### config.mk
export PLATFORM = asap7
export DESIGN_NAME = debounce_multi
export DESIGN_NICKNAME = d
export VERILOG_FILES = /design/src/rtl/debounce_multi.sv
export SDC_FILE = /design/constraint.sdc
export NUM_CORES = 1
export LEC_CHECK = 0
export BUFFER_PORTS_ARGS = -buffer_cell BUFx2_ASAP7_75t_R
export CELL_PAD_IN_SITES_DETAIL_PLACEMENT = 2
export CELL_PAD_IN_SITES_GLOBAL_PLACEMENT = 2
export CORE_UTILIZATION = 35
export CORNER = BC
export DETAILED_ROUTE_END_ITERATION = 12
export PLACE_DENSITY_LB_ADDON = 0.1
export SETUP_SLACK_MARGIN = 15.0
export SYNTH_ARGS = -nofsm -noshare
export SYNTH_HDL_FRONTEND = slang
export SYNTH_SLANG_ARGS = --single-unit
### constraint.sdc
# times in ps, capacitances in fF
create_clock -name clk_i -period 377 [get_ports clk_i]
set_clock_uncertainty 5 [all_clocks]
set_input_delay 37.7 -clock clk_i [delete_from_list [all_inputs] [get_ports clk_i]]
set_output_delay 37.7 -clock clk_i [all_outputs]
set_load 1 [all_outputs]
### src/rtl/debounce_multi.sv
// debounce_multi: NCH-channel button debouncer against a shared tp_i tick, with press/release strobes.
// Define DEBOUNCE_HOLD_EN to add the per-channel long-press/repeat pulse on hold_o.
module debounce_multi #(
  parameter int NCH         = 4,
  parameter int CNT_MAX     = 4096,
  parameter int SYNC_STAGES = 2,
  parameter int HOLD_TICKS  = 65536
) (
  input  logic           clk_i,
  input  logic           rst_ni,
  input  logic           tp_i,
  input  logic [NCH-1:0] btn_i,
  output logic [NCH-1:0] btn_o,
  output logic [NCH-1:0] rise_o,
  output logic [NCH-1:0] fall_o,
  output logic [NCH-1:0] hold_o
);
  localparam int CNT_W = $clog2(CNT_MAX + 1);
  // bit 1 is the accepted level, bit 0 marks a count in progress
  typedef enum logic [1:0] {
    S_IDLE_LOW  = 2'd0,
    S_CNT_HIGH  = 2'd1,
    S_IDLE_HIGH = 2'd2,
    S_CNT_LOW   = 2'd3
  } state_e;
  logic [SYNC_STAGES-1:0][NCH-1:0] sync_q;
  logic [NCH-1:0] s;
  always_ff @(posedge clk_i or negedge rst_ni) begin
    if (!rst_ni) sync_q <= '0;
    else sync_q <= {sync_q[SYNC_STAGES-2:0], btn_i};
  end
  assign s = sync_q[SYNC_STAGES-1];
  for (genvar g = 0; g < NCH; g++) begin : g_ch
    state_e state_q, state_d;
    logic [CNT_W-1:0] cnt_q, cnt_d;
    logic btn_q, rise_q, fall_q, btn_d, hi, done;
    assign hi   = state_q[1];
    assign done = cnt_q >= CNT_W'(CNT_MAX - 1);
    always_comb begin
      state_d = state_q;
      cnt_d   = cnt_q;
      if (!state_q[0]) begin
        if (s[g] != hi) begin
          state_d = hi ? S_CNT_LOW : S_CNT_HIGH;
          cnt_d   = '0;
        end
      end else if (s[g] == hi) begin
        state_d = hi ? S_IDLE_HIGH : S_IDLE_LOW;
        cnt_d   = '0;
      end else if (tp_i) begin
        state_d = done ? (hi ? S_IDLE_LOW : S_IDLE_HIGH) : state_q;
        cnt_d   = done ? '0 : cnt_q + 1'b1;
      end
    end
    assign btn_d = state_d[1];
    always_ff @(posedge clk_i or negedge rst_ni) begin
      if (!rst_ni) begin
        state_q <= S_IDLE_LOW;
        cnt_q   <= '0;
        btn_q   <= 1'b0;
        rise_q  <= 1'b0;
        fall_q  <= 1'b0;
      end else begin
        state_q <= state_d;
        cnt_q   <= cnt_d;
        btn_q   <= btn_d;
        rise_q  <= btn_d & ~btn_q;
        fall_q  <= ~btn_d & btn_q;
      end
    end
    assign btn_o[g]  = btn_q;
    assign rise_o[g] = rise_q;
    assign fall_o[g] = fall_q;
`ifdef DEBOUNCE_HOLD_EN
    localparam int HW = $clog2(HOLD_TICKS + 1);
    logic [HW-1:0] hold_cnt_q, hold_cnt_d;
    logic hold_q, hold_hit;
    always_comb begin
      hold_hit   = (state_q == S_IDLE_HIGH) && tp_i && (hold_cnt_q >= HW'(HOLD_TICKS - 1));
      hold_cnt_d = (state_q != S_IDLE_HIGH || hold_hit) ? '0 : tp_i ? hold_cnt_q + 1'b1 : hold_cnt_q;
    end
    always_ff @(posedge clk_i or negedge rst_ni) begin
      if (!rst_ni) begin
        hold_cnt_q <= '0;
        hold_q     <= 1'b0;
      end else begin
        hold_cnt_q <= hold_cnt_d;
        hold_q     <= hold_hit;
      end
    end
    assign hold_o[g] = hold_q;
`else
    // no hold logic; the constant compare keeps HOLD_TICKS referenced in this build
    assign hold_o[g] = (HOLD_TICKS < 0);
`endif
  end
endmodule
==> results.py, run 1 <==
metrics = {
    "floorplanning": {
        "die_h_um": 14.07,
        "num_rows": 44,
        "die_w_um": 14.07,
        "ios": 23,
        "fp.dieArea_um2": 198.0,
        "initial_utilization_pct": 35.66,
        "core_um2": 143.1,
    },
    "logic_synthesis": {
        "synthCells": 326,
        "synth_area_um2": 51.02,
        "synth_area_leaders": "DFFASRHQNx1 54%, OAI21x1 5.7%, AND3x1 5.0%",
        "synthArstFlopShare_pct": 100.0,
        "synth_top_area_cell": "DFFASRHQNx1",
        "synth.top_cell.area_share_pct": 53.50,
        "yosys_warnings": 1,
        "avgSynthCellArea_um2": 0.1565,
        "yosysSeqAreaShare_pct": 53.50,
        "synth.most_common_cell": "DFFASRHQNx1",
        "synth_cell_types": 30,
        "synth_common_cells": "72 x DFFASRHQNx1, 31 x INVx1, 29 x AND3x1",
        "ys_ff_latch": 72,
        "synthFlopType": "DFFASRHQNx1",
    },
    "setup_path": {
        "start_kind": "register",
        "worstRegToRegCells": 5,
        "criticalPathCategory": "register to register",
        "crit_fanout": 9,
        "endpoint_kind": "register",
        "cp.arrival_ps": 253,
        "crit_required_ps": 405,
    },
    "sta": {
        "max_freq_mhz": 4440,
        "hold_viol": 0,
        "rsz0062_at_grt": "no",
        "drv_slew": 0,
        "period_share_pct": 59.74,
        "setup_viol": 0,
        "fin_crit_ps": 225.2,
        "setup_tns_ps": 0,
        "worstMarginPinSlew_ps": 254.1,
        "relSlewSlack_pct": 20.58,
    },
    "run": {
        "maxCapViolCount": 0,
    },
    "placed_design": {
        "portBuffers": 18,
        "globalplace.congestion": 0.4996,
        "dpl.hpwl_um": 628.1,
    },
    "power_and_ir_drop": {
        "p_leak_uw": 0.02439,
        "ir_worst_vdd_mv": 2.331,
        "p_per_area_mw_per_mm2": 8624,
    },
    "global_routing": {
        "grt_first_pass_wirelength_um": 1495,
        "grt_use_total_pct": 5.920,
        "grt_max_degree": 73,
        "grt_overflow_total": 0,
        "first_global_vias": 3157,
    },
    "clocking": {
        "clock_path_buffers": 2,
        "clkSlewWorstSetupHoldPaths_ps": 16,
        "cts_htree_levels": 3,
        "clock_latency_ps": 47,
        "cts_root_buffer": "BUFx4",
        "cts_tree": "done",
        "clock_sinks": 72,
        "post_cts_resized": 0,
        "cts_buffers": 9,
    },
    "route": {
        "ant_nets": 0,
        "vias": 3157,
        "drt_first_pass_iters": 3,
        "wire_per_inst_um": 1.761,
        "wl_um": 891,
        "drt_iter0_markers": 57,
        "drc": 0,
        "via_per_inst": 6.239,
    },
    "status": {
        "status": "complete, no violations",
    },
    "cells_and_area": {
        "multi_input_area_um2": 20.50,
        "seq_area_um2": 27.29,
        "drive_above_1_share_pct": 21.53,
        "n_antenna_cell": 0,
        "nFillCells": 827,
        "fin_nets": 420,
        "area_growth_syn_to_layout_pct": 15.86,
        "fin_util_pct": 41.32,
    },
    "worst_hold_path": {
        "hp-class": "input port to register",
        "hold_depth": 3,
    },
}
-- placed cells by master, fill, tap and decap left out, drive strengths merged, types with 6 or more instances in the layout --
| master | count |
|---|---|
| AND2 | 12 |
| DFFASRHQN | 72 |
| TIEHI | 72 |
| BUF | 42 |
| NOR2 | 10 |
| OR5 | 7 |
| OA211 | 7 |
| OR2 | 9 |
| AOI21 | 10 |
| OR4 | 19 |
| NAND2 | 16 |
| XOR2 | 6 |
| INV | 31 |
| OR3 | 23 |
| AND3 | 30 |
| OAI21 | 25 |
-- worst max-delay path, stage by stage, from the launching register on --
cell	delay (ps)
DFFASRHQNx1	53
XNOR2x2	34
NOR3x1	26
OR3x1	45
XOR2x2	33
AND2x2	14
-- through the flow --
step / total power, uW / hold WS [ps] / setup slack [ps] / instance area [um2] / instances
after CTS: 515.7 / 4.519 / 152.0 / 59.11 / 506
after detailed placement: 267.8 / 26.43 / 151.5 / 56.35 / 482
final: 509.7 / 7.356 / 151.8 / 59.11 / 506
after global routing: 528.8 / 4.819 / 144.4 / 59.11 / 506
after global placement: 267.2 / 26.11 / 156.2 / 56.35 / 482
after floorplan: 257.0 / 15.80 / 163.7 / 54.25 / 400
-- layout make-up --
cell class                 count  area share (%)
timing repair buffer          26           3.207
inverter                      31           2.294
tie                           76           5.624
clock buffer                  16           3.675
sequential                    72           46.18
tap                           88           4.341
multi-input combinational    197           34.68
-- final timing paths --
| path | from | end | slack (ps) |
|---|---|---|---|
| worst max register to register | g_ch[1].btn_q | g_ch[1].cnt_q[4] | 152 |
| worst max-delay path | g_ch[1].btn_q | g_ch[1].cnt_q[4] | 152 |
| worst min register to register | sync_q[3] | s[3] | 26 |
| min in group asynchronous | rst_ni | g_ch[2].cnt_q[7] | 30 |
| worst min-delay path | btn_i[1] | sync_q[1] | 7 |
| max in group asynchronous | rst_ni | g_ch[0].state_q[0] | 280 |
-- flip-flops by register name (all words and copies together) (netlist names) --
signal,cells
g_ch.cnt_q,48
g_ch.btn_q,4
g_ch.fall_q,4
g_ch.rise_q,4
g_ch.state_q,4
s,4
sync_q,4
-- layer usage --
layer  routed length, um  vias up  global-route usage [%]
M3                   453       80                   11.94
M5                    27        0                   2.386
M2                   372     1848                   12.92
M1                     -     1206                       -
M4                    37       23                   1.760
M6                     0        0                       0
M7                     0        -                       0
-- cells by family (layout without fill, tap and decap cells) --
group / count (synthesis) / in the layout / share of synthesized area, %
and+or+nand+nor: 132 / 132 / 24.52
DFF: 72 / 72 / 53.50
buffers and inverters: 55 / 73 / 6.145
AOI/OAI and AO/OA: 54 / 54 / 12.20
xor gates and xnor gates: 11 / 11 / 3.458
other: 2 / 76 / 0.1715
-- power breakdown --
group | internal (uW) | switching [uW] | leakage, uW
clock network | 146 | 99.3 | 0.00184
registers | 184 | 10.6 | 0.00748
logic | 24.0 | 45.1 | 0.0151
-- timing repair --
item,in CTS,in global routing
setup buffers,0,0
hold buffers,8,0
hold endpoints to repair,4,0
Note: power is estimated with default switching activity, not from simulation.
==> run 2: changes to the inputs <==
--- a/config.mk
+++ b/config.mk
@@ -5,6 +5,7 @@
 export SDC_FILE = /design/constraint.sdc
 export NUM_CORES = 1
 export LEC_CHECK = 0
+export ABC_AREA = 1
 export BUFFER_PORTS_ARGS = -buffer_cell BUFx2_ASAP7_75t_R
 export CELL_PAD_IN_SITES_DETAIL_PLACEMENT = 2
 export CELL_PAD_IN_SITES_GLOBAL_PLACEMENT = 2
==> constraint.sdc (replaced) <==
# times in ps, capacitances in fF
create_clock -name clk_i -period 205 [get_ports clk_i]
set_clock_uncertainty 5 [all_clocks]
set_input_delay 20.5 -clock clk_i [delete_from_list [all_inputs] [get_ports clk_i]]
set_output_delay 20.5 -clock clk_i [all_outputs]
set_load 1 [all_outputs]
==> results.py, run 2 <==
metrics = {
    "status": {
        "status": "complete, no violations",
    },
    "route": {
        "vias": 3950,
        "ant_nets": 0,
        "routed-wl-m3_um": 618,
        "drt_iter0_markers": 94,
        "wl_um": 1162,
        "drc": 0,
        "routed.top_layer": "M5",
        "wire_per_inst_um": 1.639,
        "via_per_inst": 5.571,
        "drt_first_pass_iters": 2,
        "wl_m4_um": 33,
        "m2_length_um": 482,
    },
    "cells_and_area": {
        "multi_input_area_um2": 31.03,
        "fin_nets": 614,
        "final_common_cell": "NOR2x1",
        "seq_area_um2": 27.29,
        "largest_reg_flops": 48,
        "largest_register": "g_ch.cnt_q",
        "nFillCells": 1181,
        "area_growth_syn_to_layout_pct": 20.85,
        "final_cell_mix": "73 x NOR2x1, 72 x DFFASRHQNx1, 72 x TIEHIx1",
        "n_antenna_cell": 0,
        "drive_above_1_share_pct": 26.51,
    },
    "logic_synthesis": {
        "synth_area_um2": 63.35,
        "yosysSeqAreaShare_pct": 43.08,
        "synth_top_area_cell": "DFFASRHQNx1",
        "ys_ff_latch": 72,
        "synth_cell_types": 29,
        "synthArstFlopShare_pct": 100.0,
        "synth_area_leaders": "DFFASRHQNx1 43%, NOR2x1 10%, NAND2x1 9.3%",
        "synthCells": 460,
        "synth_common_cells": "75 x NOR2x1, 72 x DFFASRHQNx1, 71 x INVx1",
        "yosys_warnings": 1,
        "avgSynthCellArea_um2": 0.1377,
        "synthFlopType": "DFFASRHQNx1",
        "synth.top_cell.area_share_pct": 43.08,
        "synth.most_common_cell": "NOR2x1",
    },
    "power_and_ir_drop": {
        "fin_total_pwr_uw": 1054,
        "seqPwrFrac_pct": 38.7,
        "ir_worst_vdd_mv": 4.319,
        "p_clk_share_pct": 36.1,
        "p_leak_uw": 0.03704,
        "p_comb_share_pct": 25.2,
        "power.internal_uw": 677.8,
        "swShare_pct": 35.69,
        "p_switching_uw": 376.2,
        "p_per_area_mw_per_mm2": 13770,
    },
    "clocking": {
        "clock_latency_ps": 47,
        "cts_htree_levels": 3,
        "cts_tree": "done",
        "cts_root_buffer": "BUFx4",
        "clock_sinks": 72,
        "clock_path_buffers": 2,
        "cts_buffers": 9,
        "clkSlewWorstSetupHoldPaths_ps": 17,
    },
    "worst_hold_path": {
        "hp-class": "input port to asynchronous set/reset pin",
    },
    "setup_path": {
        "path_cells": "XNOR2x1 > NOR2x1 > NOR2x2 > NOR2x1 > OAI21x1 > NOR2x1",
        "crit_required_ps": 235,
        "crit_family": "simple AND/OR/NAND/NOR gates",
        "max_stage_delay_ps": 53,
        "endpoint_kind": "register",
        "slowest_stage": "DFFASRHQNx1",
        "criticalPathCategory": "register to register",
        "start_kind": "register",
        "worstRegToRegCells": 6,
        "crit_fanout": 9,
        "path_depth": 6,
        "crit_buf_inv": 0,
        "crit_top_cell": "NOR2x1",
        "cp.arrival_ps": 213,
    },
    "floorplanning": {
        "die_w_um": 15.45,
        "core_um2": 177.2,
        "die_h_um": 15.45,
        "initial_utilization_pct": 35.76,
        "ios": 23,
        "num_rows": 49,
        "fp.dieArea_um2": 238.8,
    },
    "global_routing": {
        "grt_overflow_total": 0,
        "grt_max_degree": 24,
        "grt_first_pass_wirelength_um": 1932,
        "grt_use_total_pct": 6.231,
        "first_global_vias": 4052,
    },
    "sta": {
        "setup_viol": 0,
        "hold_viol": 0,
        "worstMarginPinSlew_ps": 88.83,
        "setup_tns_ps": 0,
        "relSlewSlack_pct": 72.24,
        "period_share_pct": 89.31,
        "max_freq_mhz": 5462,
        "rsz0062_at_grt": "no",
        "drv_slew": 0,
        "fin_crit_ps": 183.1,
    },
    "placed_design": {
        "globalplace.congestion": 0.5172,
        "dpl.hpwl_um": 864.7,
        "portBuffers": 18,
    },
    "run": {
        "maxCapViolCount": 0,
    },
}
run 2: cell types whose count changed in the layout (fill, tap and decap cells not counted), moves of 22 or more:
cell     delta
AND3x1     -24
AOI21x1    +22
BUFx3      +43
INVx1      +40
NAND2x1    +48
NOR2x1     +63
OR3x1      -22
run 2: layer usage:
metal | track usage [%] | vias to the layer above
M3 | 13.47 | 74
M2 | 13.30 | 2243
M4 | 1.353 | 24
M5 | 2.033 | 0
M7 | 0 | -
M6 | 0 | 0
M1 | - | 1609
run 2: cell families (layout without fill, tap and decap cells):
family / Yosys count / after routing / share of synthesized area [%]
other: 2 / 76 / 0.1381
AND/OR/NAND/NOR: 188 / 188 / 28.58
AO/OA/AOI/OAI: 83 / 83 / 15.07
XOR/XNOR: 19 / 19 / 4.856
buffers and inverters: 96 / 173 / 8.262
flip-flops: 72 / 72 / 43.08
run 2: layout make-up:
type,count,area share (%)
Clock buffer,13,2.057
Clock inverter,2,0.1904
Inverter,73,4.209
Multi-Input combinational cell,290,40.53
Sequential cell,72,35.65
Tap cell,98,3.733
Tie cell,76,4.342
Timing Repair Buffer,85,9.293
run 2: what timing repair did:
action,CTS,global route
setup buffers,6,22
gates resized for setup,2,3
pin swaps,0,11
hold buffers,20,0
hold endpoints to repair,34,0
endpoints found under the setup margin,14,36
run 2: tightest hold or removal path, stage by stage:
cell and delay (ps):
BUFx2 10, BUFx2 11, BUFx2 32
run 2: worst paths after layout:
check                      slack [ps]                 to       from
max reg2reg                        22   g_ch[1].cnt_q[1]       s[1]
max in group asynchronous         141   g_ch[2].cnt_q[2]     rst_ni
min                                 2  g_ch[1].cnt_q[10]     rst_ni
min in group clk_i                  9   g_ch[3].cnt_q[0]       tp_i
min reg2reg                        26               s[0]  sync_q[0]
max                                22   g_ch[1].cnt_q[1]       s[1]
run 2: through the flow:
step | hold slack (ps) | std cells | setup slack, ps | util, % | cell area, um2
5_1_grt | 2.714 | 709 | 15.05 | 43.21 | 76.56
3_5_place_dp | 16.63 | 646 | 14.74 | 39.80 | 70.52
2_1_floorplan | -1.404 | 534 | 18.33 | - | 66.59
6_report | 2.048 | 709 | 21.92 | 43.21 | 76.56
3_3_place_gp | 16.60 | 646 | 16.60 | 39.80 | 70.52
4_1_cts | 2.186 | 687 | 15.35 | 41.96 | 74.34
run 2: power groups by stage:
stage	Combinational, uW	Sequential (uW)	Clock [uW]
CTS	245	408	389
detailed placement	225	420	0
finish	265	408	381
floorplan	184	418	0
global route	280	410	405
global placement	222	419	0
==> run 3: changes to the inputs <==
--- a/config.mk
+++ b/config.mk
@@ -5,7 +5,6 @@
 export SDC_FILE = /design/constraint.sdc
 export NUM_CORES = 1
 export LEC_CHECK = 0
-export ABC_AREA = 1
 export BUFFER_PORTS_ARGS = -buffer_cell BUFx2_ASAP7_75t_R
 export CELL_PAD_IN_SITES_DETAIL_PLACEMENT = 2
 export CELL_PAD_IN_SITES_GLOBAL_PLACEMENT = 2
==> results.py, run 3 (synthesized netlist as in run 1, its figures left out) <==
metrics = {
    "floorplanning": {
        "die_w_um": 14.07,
        "fp.dieArea_um2": 198.0,
        "initial_utilization_pct": 35.66,
        "num_rows": 44,
        "core_um2": 143.1,
        "die_h_um": 14.07,
        "ios": 23,
    },
    "global_routing": {
        "grt_first_pass_wirelength_um": 1767,
        "grt_overflow_total": 0,
        "grt_use_total_pct": 7.090,
        "first_global_vias": 3693,
        "grt_max_degree": 29,
    },
    "cells_and_area": {
        "drive_above_1_share_pct": 38.42,
        "area_growth_syn_to_layout_pct": 35.24,
        "largest_reg_flops": 48,
        "multi_input_area_um2": 21.58,
        "finalInstanceArea_um2": 68.99,
        "fin_nets": 520,
        "largest_register": "g_ch.cnt_q",
        "final_common_cell": "BUFx3",
        "seq_area_um2": 27.29,
        "nFillCells": 916,
        "final_cell_mix": "80 x BUFx3, 72 x DFFASRHQNx1, 72 x TIEHIx1",
        "n_antenna_cell": 0,
    },
    "placed_design": {
        "postPlaceCellArea_um2": 61.02,
        "globalplace.congestion": 0.5067,
        "dpl.hpwl_um": 693.7,
        "pre_cts_slack_ps": -5.911,
        "portBuffers": 18,
    },
    "power_and_ir_drop": {
        "ir_worst_vdd_mv": 3.296,
        "p_leak_uw": 0.03692,
        "p_per_area_mw_per_mm2": 14630,
        "fin_total_pwr_uw": 1010,
    },
    "route": {
        "ant_nets": 0,
        "routed.top_layer": "M5",
        "vias": 3654,
        "via_per_inst": 6.030,
        "m2_length_um": 432,
        "wl_m4_um": 41,
        "drt_first_pass_iters": 3,
        "drt_iter0_markers": 107,
        "wl_um": 1078,
        "drc": 0,
        "wire_per_inst_um": 1.779,
        "routed-wl-m3_um": 570,
    },
    "setup_path": {
        "cp.arrival_ps": 228,
        "crit_fanout": 4,
        "worstRegToRegCells": 6,
        "reg2reg_slack_ps": 7,
        "endpoint_kind": "register",
        "start_kind": "register",
        "crit_required_ps": 234,
        "criticalPathCategory": "register to register",
    },
    "sta": {
        "drv_slew": 0,
        "max_freq_mhz": 5048,
        "hold-worst-slack_ps": 6.524,
        "rsz0062_at_grt": "yes",
        "period_share_pct": 96.64,
        "setup_viol": 0,
        "setup_tns_ps": 0,
        "worstMarginPinSlew_ps": 68.04,
        "hold_viol": 0,
        "fin_ws_ps": 6.886,
        "relSlewSlack_pct": 78.74,
        "fin_crit_ps": 198.1,
    },
    "clocking": {
        "clock_path_buffers": 2,
        "cts_buffers": 9,
        "clkSlewWorstSetupHoldPaths_ps": 17,
        "clock_sinks": 72,
        "cts_htree_levels": 3,
        "cts_root_buffer": "BUFx4",
        "cts_tree": "done",
        "clock_latency_ps": 47,
    },
    "worst_hold_path": {
        "hold_depth": 4,
        "hp-class": "input port to register",
    },
    "status": {
        "status": "complete, no violations",
    },
    "run": {
        "maxCapViolCount": 0,
    },
}
-- run 3: layout make-up --
cell class                      count  area share (%)
Clock buffer                       16           3.149
Inverter                           31           1.986
Multi-Input combinational cell    199           31.28
Sequential cell                    72           39.56
Tap cell                           88           3.719
Tie cell                           76           4.818
Timing Repair Buffer              124           15.49
-- run 3: what timing repair did --
action | CTS | global route
hold buffers | 19 | 0
gates resized for setup | 6 | 2
cloned | 2 | 0
setup buffers | 28 | 13
pin swaps | 32 | 24
hold endpoints to repair | 23 | 0
endpoints found under the setup margin | 37 | 40
-- run 3: per-layer routing --
layer / track usage, % / up-vias
M1: - / 1408
M2: 15.30 / 2110
M3: 14.80 / 104
M4: 1.599 / 32
M5: 2.914 / 0
M6: 0 / 0
M7: 0 / -
-- run 3: worst max-delay path: stages, from the launching register on --
cell         delay, ps
DFFASRHQNx1         44
OR4x1               32
OR3x1               25
OR4x2               40
BUFx6f              17
NAND2x2              6
OA21x2              16
-- run 3: final timing paths --
path	startpoint	end
min	tp_i	g_ch[0].cnt_q[0]
min in group asynchronous	rst_ni	g_ch[0].cnt_q[11]
max reg2reg	g_ch[1].cnt_q[7]	g_ch[1].btn_q
max	g_ch[1].cnt_q[7]	g_ch[1].btn_q
max in group asynchronous	rst_ni	g_ch[1].cnt_q[1]
min reg2reg	sync_q[0]	s[0]
-- run 3: power breakdown --
| part | switching, uW | internal [uW] |
|---|---|---|
| clock | 185 | 269 |
| sequential | 15.2 | 339 |
| combinational | 108 | 93.4 |
| total | 308 | 701 |
-- run 3: through the flow --
| stage | util [%] | instances |
|---|---|---|
| 2_1_floorplan | - | 400 |
| 3_3_place_gp | 42.65 | 528 |
| 3_5_place_dp | 42.65 | 528 |
| 4_1_cts | 47.32 | 593 |
| 5_1_grt | 48.23 | 606 |
| 6_report | 48.23 | 606 |
